The PDK used here is IHP SG13G2 with a modified .lib file: the timing, capacitance and power values were changed, while the .lef, .gds and wire RC files are unchanged. All results below are for the modified .lib, and differ from what the original PDK gives.

`src/rtl/req_arbiter.sv`:
```
// Round-robin arbiter feeding the 8-to-3 encoder: one registered one-hot grant, held until ack or timeout.
// Optional macro ARB_STICKY_PENDING_EN keeps single-cycle request pulses in a pending register.
module req_arbiter #(
    parameter int N        = 8,
    parameter int HOLD_MAX = 15
) (
    input  logic         clk,
    input  logic         rst,
    input  logic [N-1:0] req,
    input  logic         ack,
    output logic [N-1:0] grant,
    output logic         grant_valid,
    output logic         timeout
);
    localparam int PW = $clog2(N);
    localparam int CW = $clog2(HOLD_MAX + 1);

    typedef enum logic {IDLE, GRANT} state_t;

    state_t         state, state_n;
    logic [PW-1:0]  ptr, ptr_n;
    logic [PW-1:0]  cur, cur_n;
    logic [CW-1:0]  cnt, cnt_n;
    logic [N-1:0]   grant_n;
    logic           grant_valid_n;
    logic           timeout_n;
    logic [N-1:0]   elig;
    logic [PW-1:0]  sel;
    logic           found;

`ifdef ARB_STICKY_PENDING_EN
    logic [N-1:0] pending, pending_n;

    assign elig = pending | req;

    // The bit granted on the issue edge is cleared even if it is re-requested on that edge.
    always_comb begin
        pending_n = pending | req;
        if (state == IDLE && found) begin
            pending_n[sel] = 1'b0;
        end
    end

    always_ff @(posedge clk or posedge rst) begin
        if (rst) begin
            pending <= '0;
        end else begin
            pending <= pending_n;
        end
    end
`else
    assign elig = req;
`endif

    // First eligible bit scanning ptr, ptr+1, ... with wrap.
    always_comb begin
        sel   = '0;
        found = 1'b0;
        for (int i = 0; i < N; i++) begin
            if (!found && elig[(int'(ptr) + i) % N]) begin
                found = 1'b1;
                sel   = PW'((int'(ptr) + i) % N);
            end
        end
    end

    always_comb begin
        state_n       = state;
        ptr_n         = ptr;
        cur_n         = cur;
        cnt_n         = cnt;
        grant_n       = grant;
        grant_valid_n = grant_valid;
        timeout_n     = 1'b0;
        case (state)
            IDLE: begin
                grant_n       = '0;
                grant_valid_n = 1'b0;
                if (found) begin
                    grant_n       = {{(N-1){1'b0}}, 1'b1} << sel;
                    grant_valid_n = 1'b1;
                    cur_n         = sel;
                    cnt_n         = '0;
                    state_n       = GRANT;
                end
            end
            GRANT: begin
                // ack takes priority over a timeout landing on the same edge.
                if (ack || cnt == CW'(HOLD_MAX - 1)) begin
                    grant_n       = '0;
                    grant_valid_n = 1'b0;
                    timeout_n     = !ack;
                    ptr_n         = (cur == PW'(N - 1)) ? '0 : cur + 1'b1;
                    state_n       = IDLE;
                end else begin
                    cnt_n = cnt + 1'b1;
                end
            end
            default: begin
                state_n       = IDLE;
                grant_n       = '0;
                grant_valid_n = 1'b0;
            end
        endcase
    end

    always_ff @(posedge clk or posedge rst) begin
        if (rst) begin
            state       <= IDLE;
            ptr         <= '0;
            cur         <= '0;
            cnt         <= '0;
            grant       <= '0;
            grant_valid <= 1'b0;
            timeout     <= 1'b0;
        end else begin
            state       <= state_n;
            ptr         <= ptr_n;
            cur         <= cur_n;
            cnt         <= cnt_n;
            grant       <= grant_n;
            grant_valid <= grant_valid_n;
            timeout     <= timeout_n;
        end
    end
endmodule
```
`config.mk`:
```
export PLATFORM = ihp-sg13g2
export DESIGN_NAME = req_arbiter
export DESIGN_NICKNAME = d
export VERILOG_FILES = /design/src/rtl/req_arbiter.sv
export SDC_FILE = /design/constraint.sdc
export NUM_CORES = 1
export LEC_CHECK = 0
export BUFFER_PORTS_ARGS = -buffer_cell sg13g2_buf_4
export CORE_MARGIN = 22
export CORE_UTILIZATION = 49
export CTS_BUF_LIST = sg13g2_buf_16
export CTS_CLUSTER_DIAMETER = 80
export CTS_CLUSTER_SIZE = 7
export DETAILED_ROUTE_END_ITERATION = 10
export LIB_FILES = /design/modified/sg13g2_stdcell_typ_1p20V_25C.lib
export PLACE_DENSITY = 0.79
export SYNTH_ARGS = -nofsm -noshare
export SYNTH_HDL_FRONTEND = slang
export SYNTH_SLANG_ARGS = --single-unit
```
`constraint.sdc`:
```
create_clock -name clk -period 2 [get_ports clk]
set_input_delay 0.3 -clock clk [delete_from_list [all_inputs] [get_ports clk]]
set_output_delay 0.3 -clock clk [all_outputs]
set_load 0.01 [all_outputs]
```
`ihp-sg13g2_excerpts/config.mk`:
```
# Excerpt of ihp-sg13g2/config.mk
# A value set with ?= is a default, which the design's own settings replace.
export DONT_USE_CELLS += \
sg13g2_lgcp_1 \
sg13g2_sighold \
sg13g2_slgcp_1 \
sg13g2_dfrbp_2
export IO_PLACER_V ?= Metal2
export IO_PLACER_H ?= Metal3
export CORE_MARGIN ?= 17.5
export PLACE_DENSITY ?= 0.65
export MIN_ROUTING_LAYER    ?= Metal2
export MAX_ROUTING_LAYER    ?= Metal5
```
`ihp-sg13g2_excerpts/tech.lef`:
```
# Excerpt of ihp-sg13g2/lef/sg13g2_tech.lef
LAYER Metal1
  TYPE ROUTING ;
  DIRECTION HORIZONTAL ;
  PITCH 0.42 ;
  WIDTH 0.16 ;
END Metal1
LAYER Metal2
  TYPE ROUTING ;
  DIRECTION VERTICAL ;
  PITCH 0.48 ;
  WIDTH 0.20 ;
END Metal2
LAYER Metal3
  TYPE ROUTING ;
  DIRECTION HORIZONTAL ;
  PITCH 0.42 ;
  WIDTH 0.20 ;
END Metal3
LAYER Metal4
  TYPE ROUTING ;
  DIRECTION VERTICAL ;
  PITCH 0.48 ;
  WIDTH 0.20 ;
END Metal4
LAYER Metal5
  TYPE ROUTING ;
  DIRECTION HORIZONTAL ;
  PITCH 0.42 ;
  WIDTH 0.20 ;
END Metal5
# Excerpt of ihp-sg13g2/lef/sg13g2_stdcell.lef
SITE CoreSite
  CLASS CORE ;
  SIZE 0.48 BY 3.78 ;
END CoreSite
```
`ihp-sg13g2_excerpts/setRC.tcl`:
```
# Excerpt of ihp-sg13g2/setRC.tcl
# kohm/um and pF/um, for estimates until the routed wires are extracted.
set_layer_rc -layer Metal2 -resistance 2.53519E-03 -capacitance 1.69121E-04
set_layer_rc -layer Metal3 -resistance 1.54329E-03 -capacitance 1.82832E-04
set_layer_rc -layer Metal4 -resistance 6.31424E-04 -capacitance 1.66454E-04
set_layer_rc -layer Metal5 -resistance 6.84051E-04 -capacitance 8.57431E-05
set_wire_rc -signal -resistance 2.07259E-03 -capacitance 1.73072E-04
set_wire_rc -clock -resistance 2.48603E-03 -capacitance 1.44812E-04
```
`ihp-sg13g2_excerpts/modified/cells.lib`:
```
/* modified .lib: these are not the original PDK's values */
/* An excerpt, not the whole library; the values are the modified ones that the flow read. Cells:
   for some kinds of gate, the type with the most total area after synthesis of the first run. It
   also covers part of the worst setup path after layout of the first run. Some of that path's arcs
   have their delay table, with only the index points near the path's slews and loads. Of an arc's
   conditions, only those that set its delay on the path are kept. The other tables are samples, cut
   to their first index points. Other cells, attributes and tables are omitted. */
/* /design/modified/sg13g2_stdcell_typ_1p20V_25C.lib (modified) */
library (sg13g2_stdcell_typ_1p20V_25C) {
  delay_model : table_lookup;
  capacitive_load_unit (1,pf);
  leakage_power_unit : "1pW";
  time_unit : "1ns";
  voltage_unit : "1V";
  nom_voltage : 1.2;
  power_lut_template (POWER_7x7ds1) {
    variable_1 : input_transition_time;
    variable_2 : total_output_net_capacitance;
  }
  lu_table_template (TIMING_DELAY_7x7ds1) {
    variable_1 : input_net_transition;
    variable_2 : total_output_net_capacitance;
  }
  power_lut_template (passive_POWER_7x1ds1) {
    variable_1 : input_transition_time;
  }
  cell (sg13g2_a221oi_1) {
    area : 14.5152;
    cell_leakage_power : 59.9853;
    pin (Y) {
      direction : "output";
      function : "!((A1*A2)+(B1*B2)+C1)";
      max_capacitance : 0.3;
      timing () {
        related_pin : "B2";
        timing_sense : negative_unate;
        timing_type : combinational;
        when : "(A1 * !A2 * B1 * !C1)";
        cell_rise (TIMING_DELAY_7x7ds1) {
          index_1 ("0.0186, 0.0966");
          index_2 ("0.001, 0.0234");
          values ( \
            "0.12451, 0.356004", \
            "0.15807, 0.391604" \
          );
        }
      }
    }
    pin (A1) {
      direction : "input";
      capacitance : 0.00338187;
    }
    pin (A2) {
      direction : "input";
      capacitance : 0.00342282;
    }
    pin (B1) {
      direction : "input";
      capacitance : 0.00333396;
    }
    pin (B2) {
      direction : "input";
      capacitance : 0.00344347;
    }
    pin (C1) {
      direction : "input";
      capacitance : 0.00325573;
    }
  }
  cell (sg13g2_and2_1) {
    area : 9.072;
    cell_leakage_power : 48.1635;
    pin (X) {
      direction : "output";
      function : "(A*B)";
      max_capacitance : 0.3;
      timing () {
        related_pin : "A";
        timing_sense : positive_unate;
        timing_type : combinational;
        cell_rise (TIMING_DELAY_7x7ds1) {
          index_1 ("0.0186, 0.0966, 0.174");
          index_2 ("0.001, 0.0234, 0.039");
          values ( \
            "0.0497231, 0.101311, 0.134089", \
            "0.0738654, 0.126184, 0.158904", \
            "0.0897082, 0.142646, 0.175536" \
          );
        }
      }
    }
    pin (A) {
      direction : "input";
      capacitance : 0.00305107;
    }
    pin (B) {
      direction : "input";
      capacitance : 0.00304334;
    }
  }
  cell (sg13g2_buf_16) {
    area : 45.36;
    cell_leakage_power : 678.841;
    pin (X) {
      direction : "output";
      function : "A";
      max_capacitance : 4.8;
    }
    pin (A) {
      direction : "input";
      capacitance : 0.0185844;
    }
  }
  cell (sg13g2_buf_4) {
    area : 14.5152;
    pin (X) {
      direction : "output";
      function : "A";
      max_capacitance : 1.2;
      timing () {
        related_pin : "A";
        timing_sense : positive_unate;
        timing_type : combinational;
        cell_rise (TIMING_DELAY_7x7ds1) {
          index_1 ("0.0186, 0.0966");
          index_2 ("0.001, 0.0936, 0.156");
          values ( \
            "0.0758231, 0.156725, 0.203829", \
            "0.120441, 0.202609, 0.249467" \
          );
        }
      }
    }
    pin (A) {
      direction : "input";
      capacitance : 0.00403534;
    }
  }
  cell (sg13g2_dfrbpq_1) {
    area : 48.9888;
    cell_leakage_power : 372.677;
    pin (Q) {
      direction : "output";
      function : "IQ";
      max_capacitance : 0.3;
      timing () {
        related_pin : "CLK";
        timing_sense : non_unate;
        timing_type : rising_edge;
        cell_rise (TIMING_DELAY_7x7ds1) {
          index_1 ("0.0186, 0.0966");
          index_2 ("0.001, 0.0234");
          values ( \
            "0.192264, 0.272514", \
            "0.238476, 0.319433" \
          );
        }
      }
    }
    pin (CLK) {
      direction : "input";
      capacitance : 0.00299125;
      internal_power () {
        rise_power (passive_POWER_7x1ds1) {
          index_1 ("0.0186, 0.0966");
          values ( \
            "0.0124829, 0.0120464" \
          );
        }
      }
    }
    pin (D) {
      direction : "input";
      capacitance : 0.00153319;
    }
    pin (RESET_B) {
      direction : "input";
      capacitance : 0.00549359;
    }
    ff (IQ,IQN) {
      clear : "RESET_B'";
      clocked_on : "CLK";
      next_state : "D";
    }
  }
  cell (sg13g2_inv_1) {
    area : 5.4432;
    cell_leakage_power : 24.5712;
    pin (Y) {
      direction : "output";
      function : "!(A)";
      max_capacitance : 0.3;
      timing () {
        related_pin : "A";
        timing_sense : negative_unate;
        timing_type : combinational;
        cell_rise (TIMING_DELAY_7x7ds1) {
          index_1 ("0.0186, 0.0966, 0.174");
          index_2 ("0.001, 0.0234");
          values ( \
            "0.0187139, 0.0772562", \
            "0.0362484, 0.115915", \
            "0.045008, 0.146537" \
          );
        }
      }
    }
    pin (A) {
      direction : "input";
      capacitance : 0.00301082;
    }
  }
  cell (sg13g2_mux4_1) {
    area : 38.1024;
    cell_leakage_power : 283.635;
    pin (X) {
      direction : "output";
      function : "(A0*(!S0*!S1))+(A1*(S0*!S1))+(A2*(!S0*S1))+(A3*(S0*S1))";
      max_capacitance : 0.3;
      timing () {
        related_pin : "A0";
        timing_sense : positive_unate;
        timing_type : combinational;
        cell_rise (TIMING_DELAY_7x7ds1) {
          index_1 ("0.0186, 0.0966");
          index_2 ("0.001, 0.0234");
          values ( \
            "0.09762, 0.154194", \
            "0.121017, 0.177687" \
          );
        }
      }
      internal_power () {
        related_pin : "S1";
        rise_power (POWER_7x7ds1) {
          index_1 ("0.0186, 0.0966, 0.174");
          index_2 ("0.001, 0.0234");
          values ( \
            "0.00535426, 0.00556968", \
            "0.00556551, 0.00582643", \
            "0.00576131, 0.00595866" \
          );
        }
      }
    }
    pin (A0) {
      direction : "input";
      capacitance : 0.00339453;
    }
    pin (A1) {
      direction : "input";
      capacitance : 0.00336688;
    }
    pin (A2) {
      direction : "input";
      capacitance : 0.00339288;
    }
    pin (A3) {
      direction : "input";
      capacitance : 0.00346823;
    }
    pin (S0) {
      direction : "input";
      capacitance : 0.0100635;
    }
    pin (S1) {
      direction : "input";
      capacitance : 0.00612202;
    }
  }
  cell (sg13g2_nand2_1) {
    area : 7.2576;
    cell_leakage_power : 57.6844;
    pin (Y) {
      direction : "output";
      function : "!(A*B)";
      max_capacitance : 0.3;
    }
    pin (A) {
      direction : "input";
      capacitance : 0.00288593;
    }
    pin (B) {
      direction : "input";
      capacitance : 0.00297812;
    }
  }
  cell (sg13g2_nand2b_2) {
    area : 14.5152;
    pin (Y) {
      direction : "output";
      function : "!(!A_N*B)";
      max_capacitance : 0.6;
      timing () {
        related_pin : "A_N";
        timing_sense : positive_unate;
        timing_type : combinational;
        cell_rise (TIMING_DELAY_7x7ds1) {
          index_1 ("0.174, 0.3294, 0.6408");
          index_2 ("0.001, 0.0468");
          values ( \
            "0.13796, 0.210153", \
            "0.177767, 0.252752", \
            "0.234547, 0.315892" \
          );
        }
      }
    }
    pin (A_N) {
      direction : "input";
      capacitance : 0.00219968;
    }
    pin (B) {
      direction : "input";
      capacitance : 0.00561566;
    }
  }
  cell (sg13g2_nor2_1) {
    area : 7.2576;
    cell_leakage_power : 46.4372;
    pin (Y) {
      direction : "output";
      function : "!(A+B)";
      max_capacitance : 0.3;
      timing () {
        related_pin : "A";
        timing_sense : negative_unate;
        timing_type : combinational;
        cell_rise (TIMING_DELAY_7x7ds1) {
          index_1 ("0.0186, 0.0966");
          index_2 ("0.001, 0.0234, 0.039");
          values ( \
            "0.0453037, 0.18675, 0.283712", \
            "0.0708594, 0.220363, 0.317651" \
          );
        }
      }
    }
    pin (A) {
      direction : "input";
      capacitance : 0.00301027;
    }
    pin (B) {
      direction : "input";
      capacitance : 0.00288987;
    }
  }
  cell (sg13g2_o21ai_1) {
    area : 9.072;
    cell_leakage_power : 45.5904;
    pin (Y) {
      direction : "output";
      function : "!((A1+A2)*B1)";
      max_capacitance : 0.3;
      timing () {
        related_pin : "A2";
        timing_sense : negative_unate;
        timing_type : combinational;
        cell_fall (TIMING_DELAY_7x7ds1) {
          index_1 ("0.0186, 0.0966");
          index_2 ("0.001, 0.0234");
          values ( \
            "0.0460072, 0.156397", \
            "0.0732018, 0.197427" \
          );
        }
      }
      internal_power () {
        related_pin : "B1";
        rise_power (POWER_7x7ds1) {
          index_1 ("0.0186, 0.0966, 0.174");
          index_2 ("0.001, 0.0234, 0.039");
          values ( \
            "0.00169162, 0.0022046, 0.00219698", \
            "0.00153842, 0.00196884, 0.00200777", \
            "0.00168653, 0.00182435, 0.00196055" \
          );
        }
      }
    }
    pin (A1) {
      direction : "input";
      capacitance : 0.00411329;
    }
    pin (A2) {
      direction : "input";
      capacitance : 0.00407553;
    }
    pin (B1) {
      direction : "input";
      capacitance : 0.00391575;
    }
  }
  cell (sg13g2_or2_1) {
    area : 9.072;
    cell_leakage_power : 78.1286;
    pin (X) {
      direction : "output";
      function : "(A+B)";
      max_capacitance : 0.3;
      timing () {
        related_pin : "A";
        timing_sense : positive_unate;
        timing_type : combinational;
        cell_rise (TIMING_DELAY_7x7ds1) {
          index_1 ("0.0966, 0.174, 0.3294");
          index_2 ("0.001, 0.0234, 0.039");
          values ( \
            "0.0851127, 0.145625, 0.185198", \
            "0.106922, 0.168226, 0.207761", \
            "0.138491, 0.20152, 0.240962" \
          );
        }
      }
    }
    pin (A) {
      direction : "input";
      capacitance : 0.00298719;
    }
    pin (B) {
      direction : "input";
      capacitance : 0.00277952;
    }
  }
  cell (sg13g2_xor2_1) {
    area : 14.5152;
    cell_leakage_power : 120.131;
    pin (X) {
      direction : "output";
      function : "(A^B)";
      max_capacitance : 0.3;
      timing () {
        related_pin : "A";
        timing_sense : non_unate;
        timing_type : combinational;
        cell_rise (TIMING_DELAY_7x7ds1) {
          index_1 ("0.0186, 0.0966, 0.174");
          index_2 ("0.001, 0.0234, 0.039");
          values ( \
            "0.046981, 0.152534, 0.224826", \
            "0.0698717, 0.179014, 0.251542", \
            "0.08388, 0.201304, 0.274439" \
          );
        }
      }
    }
    pin (A) {
      direction : "input";
      capacitance : 0.00580272;
    }
    pin (B) {
      direction : "input";
      capacitance : 0.00518697;
    }
  }
}
```
The following results are with the modified .lib, not the original.
; Use of the excerpt's cells after synthesis of the first run
[synth_cells_by_type]
columns = cell, n, area_um2
row1 = dfrbpq_1, 21, 1028.8
row2 = mux4_1, 7, 266.7
row3 = o21ai_1, 21, 190.5
row4 = buf_16, 4, 181.4
row5 = nand2_1, 18, 130.6
row6 = a221oi_1, 8, 116.1
row7 = and2_1, 12, 108.9
row8 = xor2_1, 7, 101.6
row9 = nor2_1, 12, 87.1
row10 = inv_1, 13, 70.8
row11 = or2_1, 7, 63.5
row12 = buf_4, 1, 14.5
row13 = types not in the excerpt (18), 85, 950.7
row14 = total, 216, 3311.2

; Worst setup path after layout of the first run, arc by arc
; Extracted parasitics: loads include the wires, and delays are computed at the effective capacitance, not at the whole load.
[layout_launch]
kind = register to register
launch_clk_at_ns = 0.1454
[layout_path_arcs]
columns = cell, arc, edges, wire_delay_in_ns, input_slew_ns, fanout, output_load_pF, cell_delay_ns
row1 = dfrbpq_1, CLK to Q, rise to rise, 0.0000, 0.0229, 2, 0.0117, 0.2330
row2 = buf_4, A to X, rise to rise, 0.0000, 0.0694, 8, 0.0435, 0.1420
row3 = buf_1, A to X, rise to rise, 0.0006, 0.0634, 2, 0.0193, 0.1312
row4 = nand3b_1, C to Y, rise to fall, 0.0001, 0.0926, 1, 0.0072, 0.1268
row5 = a21oi_2, A1 to Y, fall to rise, 0.0000, 0.0891, 3, 0.0161, 0.1298
row6 = or2_1, A to X, rise to rise, 0.0002, 0.1224, 3, 0.0147, 0.1294
row7 = o21ai_1, A2 to Y, rise to fall, 0.0002, 0.0630, 2, 0.0100, 0.1090
row8 = a221oi_1, B2 to Y, fall to rise, 0.0001, 0.0930, 2, 0.0128, 0.2797
row9 = nand2b_2, A_N to Y, rise to rise, 0.0003, 0.2560, 3, 0.0118, 0.1764
row10 = nand4_1, A to Y, rise to fall, 0.0001, 0.0508, 2, 0.0108, 0.1519
row11 = o21ai_1, A1 to Y, fall to rise, 0.0001, 0.1607, 1, 0.0034, 0.1509
[layout_path_end]
arrival_time_ns = 1.9074
t_required_ns = 1.9765
path_slack_ns = 0.0690

The following results are with the modified .lib, not the original.
==> results of run 1 <==
## power by group through the flow
stage,combinational (uW),clock [uW],sequential (uW)
2_1_floorplan,1230,0,957
4_1_cts,1480,432,967
6_report,1580,425,979
5_1_grt,1750,449,992
3_5_place_dp,1460,0,972
3_3_place_gp,1430,0,966
## logic make-up (layout without fill, tap and decap cells)
kind of cell | after synthesis | in the layout | synth area share
AO/OA/AOI/OAI | 49 | 49 | 0.156
AND/OR/NAND/NOR | 98 | 98 | 0.275
multiplexers | 16 | 16 | 0.130
XOR/XNOR | 7 | 7 | 0.0307
flip-flops | 21 | 21 | 0.311
buffers and inverters | 25 | 72 | 0.0981
## critical path, cell delays in order (launching register included)
cell and delay (ns):
sg13g2_dfrbpq_1 0.23, sg13g2_buf_4 0.14, sg13g2_buf_1 0.13, sg13g2_nand3b_1 0.13, sg13g2_a21oi_2 0.13, sg13g2_or2_1 0.13, sg13g2_o21ai_1 0.11, sg13g2_a221oi_1 0.28
sg13g2_nand2b_2 0.18, sg13g2_nand4_1 0.15, sg13g2_o21ai_1 0.15
## what timing repair did
action,CTS,global route
setup buffers,1,6
setup endpoints to repair,2,15
pin swaps,1,11
resized for setup,3,16
## flip-flops by register name (all words and copies together) (netlist names)
name         cells
grant_valid      1
state            1
cur              3
grant            8
timeout          1
ptr              3
cnt              4
## worst max-delay path by stage
| stage | from | end | slack [ns] | cells after the start |
|---|---|---|---|---|
| final | ptr[2] | grant[6] | 0.07 | 10 |
| after detailed placement | ptr[0] | grant[6] | -0.05 | 10 |
| after global routing | ptr[0] | grant[6] | -0.11 | 9 |
| after global placement | ptr[0] | grant[4] | -0.01 | 10 |
| after floorplan | ptr[0] | grant[3] | 0.30 | 10 |
| after CTS | ptr[0] | grant[6] | -0.008 | 10 |
## per-stage QoR
stage / setup TNS (ns) / std cells / setup WS (ns)
6_report: 0 / 263 / 0.0690
3_5_place_dp: -0.0747 / 248 / -0.0469
3_3_place_gp: -0.0137 / 248 / -0.00990
4_1_cts: -0.00800 / 257 / -0.00800
2_1_floorplan: 0 / 216 / 0.295
5_1_grt: -0.539 / 263 / -0.111
## metal layers
metal / wire, um / global-route usage / up-vias / part of all wire
Metal1: - / - / 893 / -
Metal2: 3310 / 0.142 / 754 / 0.57
Metal3: 2480 / 0.0796 / 23 / 0.42
Metal4: 58 / 0 / 0 / 0.0099
Metal5: 0 / 0 / - / 0
## area by class of cell
cell class	count	area [um^2]
fillers	338	2590
flip-flops and latches	21	1030
inverters	13	70.8
clock buffers	5	227
repair buffers	51	604
multi-input cells	170	1980
clock inverters	3	16.3
## cell usage in the layout (no fill, tap or decap), drive strengths merged
cell type and instances:
buf 56, o21ai 21, dfrbpq 21, nand2 18
inv 16, nor2 13, and2 12, a21oi 11
nor2b 10, mux2 9, nand4 9, a221oi 8
mux4 7, or2 7, xor2 7, a21o 7
nand2b 7, nand3b 6, nand3 6, nor3 5
or4 3, a22oi 2, or3 1, and3 1
==> results.md, run 1 <==
Status:
- The run finished with clean final reports.

Synth:
- Synthesis inferred 21 register bits.
- Among all flip-flop cells after synthesis, the most frequent one is sg13g2_dfrbpq_1.
- For this run, the number of Yosys warnings is 1.
- The number of distinct library cell variants in the gate-level netlist after synthesis is 30.
- The portion of the post-synthesis area used by sequential elements is 0.311.
- The share of the synthesized area in the top cell type is 0.311.
- The post-synth net total is 227.
- The synthesized area divided by synthesized cell count is 15.3 um^2.
- The number of standard cells after synthesis is 216.
- Summing every instance area after synthesis gives 3310 um^2.
- The biggest area contributor in the post-synthesis netlist is sg13g2_dfrbpq_1.
- In the post-synthesis netlist, the biggest area contributors are sg13g2_dfrbpq_1 31%, sg13g2_mux4_1 8.1%, sg13g2_o21ai_1 5.8%, sg13g2_buf_16 5.5%, sg13g2_mux2_1 4.9%.
- Counting instances in the post-synthesis netlist gives the leading cell types as 21 x sg13g2_dfrbpq_1, 21 x sg13g2_o21ai_1, 18 x sg13g2_nand2_1.

Floorplanning:
- The initial utilization of the core area, before any placement, comes to 0.508.
- Measured along the x axis, the die boundary spans 126 um.
- The flow inserted 0 tap cells.
- The vertical die dimension is 126 um.
- The total die area is 15,900 um^2.
- After floorplanning, the core was divided into 21 placement rows.
- The core box area is 6520 um^2.
- The number of I/O pins is 21.

Timing:
- The final number of hold-violating endpoints is 0.
- The transition at the pin with the smallest max-transition slack is 0.274 ns.
- The final count of pins violating max slew is 0.
- The worst path in the final design needs a cycle of 1.93 ns, including I/O delays and setup.
- Setup repair after global routing could not meet its margin everywhere.
- The share of the clock period used by the worst path is 0.965.
- The number of max-fanout violations in the final report was 0.
- The total of endpoints with negative setup slack in the final report is 0.
- The maximum clock frequency is 0.518 GHz.
- In this run the tightest slew margin relative to its limit is 0.891.
- Between clock sinks in the finished design, the worst skew comes to just over 0.001 ns.
- The worst-case hold slack is 0.304 ns.

Pwr:
- In this run the power spent charging and discharging nets is 1140 uW.
- In this run the power density over the cells is between 700 and 800 nW/um^2.
- The design draws about 3000 uW.
- The worst IR drop on VDD is 0.00574 V.
- The switching share of total power is 0.381.
- The internal power of the cells totals 1850 uW.
- Of the total power, registers draw 0.328.
- The leakage power is 0.0833 uW.
- The relative contribution of combinational cells to total power is 0.530.
- The part of the total power dissipated in the clock network is 0.142.

Cells and area:
- In the final layout, the share of cells above drive strength 1 is 0.163.
- The net count of the finished layout is 273.
- Compared with the post-synthesis result, the final layout area differs by 18.6%.
- The number of inserted diodes is 0.
- Once layout is complete, the utilization of the core stands at 0.603.
- The finished cells cover 3930 um^2.

Run:
- The tool flagged a number of max-cap violations equal to 0.

Global routing:
- For this run, the total global-route usage over all layers was measured as 0.0533.
- The first global-routing pass estimated 9910 um of wire.
- Entering global routing, the biggest net connects 9 pins.
- The number of antenna violations at the first check in global routing is 0.
- The total overflow reported by the global router is 0.
- The via count of the first global-routing pass is between 1,500 and 2,000.

Routing:
- The post-detailed-route via-to-cell ratio is 6.35.
- The post-route DRC violation count is 0.
- The detailed-route via count is 1,670.
- For this block, the routed nets add up to slightly below 6000 um of wire.
- Once detail routing completed, the nets flagged for antenna violations numbered 0.
- The violation count after the first detailed-routing iteration is 117.
- The length of the first detailed-routing pass in iterations is 4.
- The routed wire length per instance is 22.2 um.

Hold path:
- The worst hold endpoint is timeout.
- Along the worst hold path, the cell count comes to 2.
- The startpoint identified for the worst hold timing path is ack.
- The min-delay analysis places its worst path in the category in -> reg.

Clock network:
- TritonCTS built the clock tree.
- The number of hold buffers added after CTS is 0.
- The cell chosen for the clock root is sg13g2_buf_16.
- The clock net in this run drives a total of 21 sinks.
- The clock input transition at the sequential cells of the worst setup and hold paths is approximately 0.020 ns.
- The deepest level of the CTS H-tree is 2.
- The number of CTS-inserted buffers is 5.
- The deepest clock path buffer count is 2.
- At the later pin of the worst-skew pair, clock insertion delay measures 0.15 ns.

Critical path:
- Data on the critical path is required at its endpoint by between 1.5 and 2 ns.
- The worst register-to-register path begins at ptr[2].
- The nature of the critical path endpoint is a flip-flop.
- The critical setup path kind is reg -> reg.
- In this run the worst path has a maximum fanout of 8.
- The worst-case register-to-register setup slack is 0.07 ns.
- The startpoint type of the worst setup path is a flip-flop.
- Data arrives at the worst endpoint at about 1.9 ns.
- The worst register-to-register path ends at grant[6].
- The depth of the most critical reg-to-reg path is 10.

Placement:
- The wire-length estimate of the detail-placed layout is 4740 um.
- Input and output buffers added on the ports amount to 20.
- The last weighted congestion value of the routability-driven placer is 0.478.
- In this run the cell area measured after placement is ~3500 um^2.
Note: power is estimated with default switching activity, not from simulation.
==> inputs of run 2 (changes only) <==
BUFFER_PORTS_ARGS = unset   (was -buffer_cell sg13g2_buf_4)
CORE_MARGIN = 17   (was 22)
DONT_BUFFER_PORTS = 1   (was unset)
PLACE_DENSITY = 0.75   (was 0.79)
The following results are with the modified .lib, not the original.
==> results.md, run 2 (same netlist as run 1, synthesis figures left out) <==
Pwr:
- The power density over the cells is 811 nW/um^2 (+6.7%).
- The switching power of the nets came to 1120 uW (-1.9%).
- The part of the total power dissipated in the clock network is 0.146 (+0.004).
- The portion of total power attributed to sequential cells is 0.342 (+0.014).
- The switching share of total power was 0.384 (+0.00252).
- The internal power is 1790 uW (-2.9%).
- The relative contribution of combinational cells to total power is 0.512 (-0.018).
- The leakage power is 0.0873 uW (+4.8%).
- The worst IR drop on VDD is 0.00675 V (+18%).

Timing:
- The final number of hold-violating endpoints came to 0 (unchanged).
- The total of endpoints with negative setup slack in the final report came to 0 (unchanged).
- The worst setup skew after layout is 0.00161 ns (+0.000591 ns).
- The maximum clock frequency is 0.538 GHz (+3.8%).
- The share of the clock period used by the worst path came to 0.930 (-0.0353).
- The number of max-fanout violations in the final report is 0 (unchanged).
- The transition at the pin with the smallest max-transition slack is 0.249 ns (-0.0254 ns).
- The tightest slew margin relative to the limit is 0.901 (+0.0101).
- The final count of pins violating max slew is 0 (unchanged).
- The clock period minus worst slack is 1.86 ns (-0.0706 ns).
- The worst-case hold slack came to 0.225 ns (-0.0795 ns).

Critical path:
- Traced cell by cell, the critical path runs through buf_2, nand3b_1, a21o_1, nand4_1, a221oi_1, buf_2, or3_1, nand4_1, nand3_1, buf_4, buf_1, o21ai_1.
- The critical setup path kind is reg -> reg.
- The delay of the slowest critical-path stage is 0.28 ns (about the same).
- The number of buffers and inverters on the critical path is 4 (+2).
- The depth of the most critical reg-to-reg path came to 12 (+2).
- The startpoint of the most critical setup path is ptr[1].
- The nature of the critical path endpoint is a flip-flop.
- The required time of the worst setup path is 2.00 ns (+0.02 ns).
- The highest net fanout along the worst path is 8 (unchanged).
- The largest individual stage delay along the critical path comes from the cell sg13g2_dfrbpq_2.
- The critical path data arrival time is 1.86 ns (-0.05 ns).
- The path length in cells of the critical path is 12 (+2).
- The worst-case register-to-register setup slack was 0.14 ns (+0.07 ns).
- The kind of cell adding the most delay to the critical path is simple AND/OR/NAND/NOR gates.
- The startpoint type of the worst setup path is a flip-flop.
- In this run the critical register-to-register path is launched from ptr[1].
- The endpoint of the lowest-slack register-to-register path is grant[3].
- The most critical setup path has its endpoint at grant[3].

Placement:
- The count of port buffers added during placement is 0 (-100%).
- The last weighted congestion value of the routability-driven placer is 0.462 (-3.4%).
- The cell total after placement came to 227 (-8.5%).
- The HPWL after detailed placement came to 4420 um (-6.7%).

Clock network:
- The number of CTS-inserted buffers is 5 (unchanged).
- The number of hold buffers added after CTS is 0 (unchanged).
- The worst-skew pair later-pin latency is 0.14 ns (about the same).
- The cell chosen for the clock root is sg13g2_buf_16.
- The deepest level of the CTS H-tree is 2 (unchanged).
- The clock input transition at the sequential cells of the worst setup and hold paths is 0.02 ns (about the same).
- The clock tree from TritonCTS is built.
- The deepest clock path buffer count came to 2 (unchanged).
- The count of clock tree sinks is 21 (unchanged).

Global routing:
- The number of antenna violations at the first check in global routing came to 0 (unchanged).
- The most heavily used metal layer in global routing is Metal2.
- The total overflow reported by the global router is 0 (unchanged).
- The first-pass GRT wire length was 9400 um (-5.1%).
- The via count of the first global-routing pass is 1,602 (-5.0%).
- The maximum number of pins on one net before global-route repair was 12 (+3).
- The global routing usage on Metal2 is 0.153 (+0.0118).
- The Metal3 global-route usage is 0.0895 (+0.00982).
- The total global-route track usage is 0.0586 (+0.00523).
- The Metal4 usage in global routing was 0 (unchanged).

Floorplanning:
- The number of rows created at floorplan was 21 (unchanged).
- The die width is 116 um (-7.9%).
- The initial core utilization is 0.511 (+0.00299).
- The number of I/O pins was 21 (unchanged).
- The total die area is 13,500 um^2 (-15%).
- The number of tap instances is 0 (unchanged).
- The vertical die dimension is 116 um (-7.9%).
- The core box area is 6480 um^2 (-0.58%).

Routing:
- The routed wire length per instance is 23.5 um (+5.9%).
- The post-detailed-route via-to-cell ratio is 6.70 (+5.5%).
- The length of the first detailed-routing pass in iterations came to 4 (unchanged).
- The number of antenna-violating nets in the routed design is 0 (unchanged).
- The post-route DRC violation count is 0 (unchanged).
- The detailed-route via count was 1,621 (-2.9%).
- The total routed wirelength came to 5690 um (-2.6%).
- The violation count after the first detailed-routing iteration is 117 (unchanged).

Cells and area:
- The final standard cell utilization of the core is 0.554 (-0.0488).
- The non-filler instance count after layout came to 242 (-8.0%).
- The register with the most flip-flops in the final layout is grant.
- The number of inserted diodes is 0 (unchanged).
- The area occupied by registers is 1030 um^2 (+0.18%).
- The number of flip-flops in the largest register is 8 (unchanged).
- Relative to the synthesized area, the layout overhead comes to 8.38%.
- The area taken by multi-input logic gates is 1970 um^2 (-0.46%).
- The filler cell count is 356 (+5.3%).
- The layout net count is 252 (-7.7%).
- The largest registers in the layout are grant: 8 flops, cnt: 4 flops.
- The fraction of final layout cells sized beyond drive strength 1 is 0.0992 (-0.0643).
- The top cell types in the final layout, fill and taps aside, are 21 x sg13g2_o21ai_1, 21 x sg13g2_buf_1, 18 x sg13g2_nand2_1, 18 x sg13g2_dfrbpq_1, 15 x sg13g2_inv_1.

Hold path:
- In this run the worst hold path is classified as in -> reg.
- The hold path startpoint is ack.

Status:
- The flow ran to the end, and the final reports show no timing, DRC or antenna violations.

Run:
- The max-cap check violation count was 0 (unchanged).
## run 2: worst reg2reg max path: stages (launching register included)
cell             delay (ns)
sg13g2_dfrbpq_2        0.28
sg13g2_buf_2           0.15
sg13g2_nand3b_1        0.10
sg13g2_a21o_1          0.16
sg13g2_nand4_1         0.12
sg13g2_a221oi_1        0.19
sg13g2_buf_2           0.13
sg13g2_or3_1           0.07
sg13g2_nand4_1         0.15
sg13g2_nand3_1         0.09
sg13g2_buf_4           0.13
sg13g2_buf_1           0.08
sg13g2_o21ai_1         0.07
## run 2: repair_timing
| action | 4_1_cts | 5_1_grt |
|---|---|---|
| setup buffers | 0 | 8 |
| endpoints found under the setup margin | 0 | 15 |
| gates resized for setup | 0 | 9 |
## run 2: final cells by class
type                    instances  share of cell area
multi-input cells             170               0.549
flip-flops and latches         21               0.288
repair buffers                 30              0.0753
clock buffers                   5              0.0632
inverters                      13              0.0202
clock inverters                 3             0.00455
## run 2: power groups by stage
stage               combinational (uW)  clock, uW  sequential (uW)
floorplan                         1230          0              957
global placement                  1360          0              992
detailed placement                1380          0              995
CTS                               1390        431              989
global route                      1650        445             1010
finish                            1490        424              996
## run 2: per-layer routing
metal   routed length (um)  up-vias
Metal1                   -      847
Metal2                3010      750
Metal3                2550       24
Metal4                 131        0
Metal5                   0        -
## run 2: how the worst min path moves through the flow
| stage | end | cells after the start |
|---|---|---|
| 6_report | timeout | 1 |
| 5_1_grt | timeout | 1 |
| 4_1_cts | timeout | 1 |
| 3_5_place_dp | cnt[3] | 2 |
| 3_3_place_gp | cnt[3] | 2 |
| 2_1_floorplan | cur[2] | 2 |
## run 2: stage by stage
step                      worst slack (ns)  TNS [ns]  power [uW]  area [um^2]
after floorplan                      0.295         0        2190         3310
after global placement              0.0804         0        2350         3260
after detailed placement            0.0320         0        2370         3260
after CTS                           0.0459         0        2810         3500
after global routing              -0.00351  -0.00351        3100         3590
final                                0.140         0        2910         3590
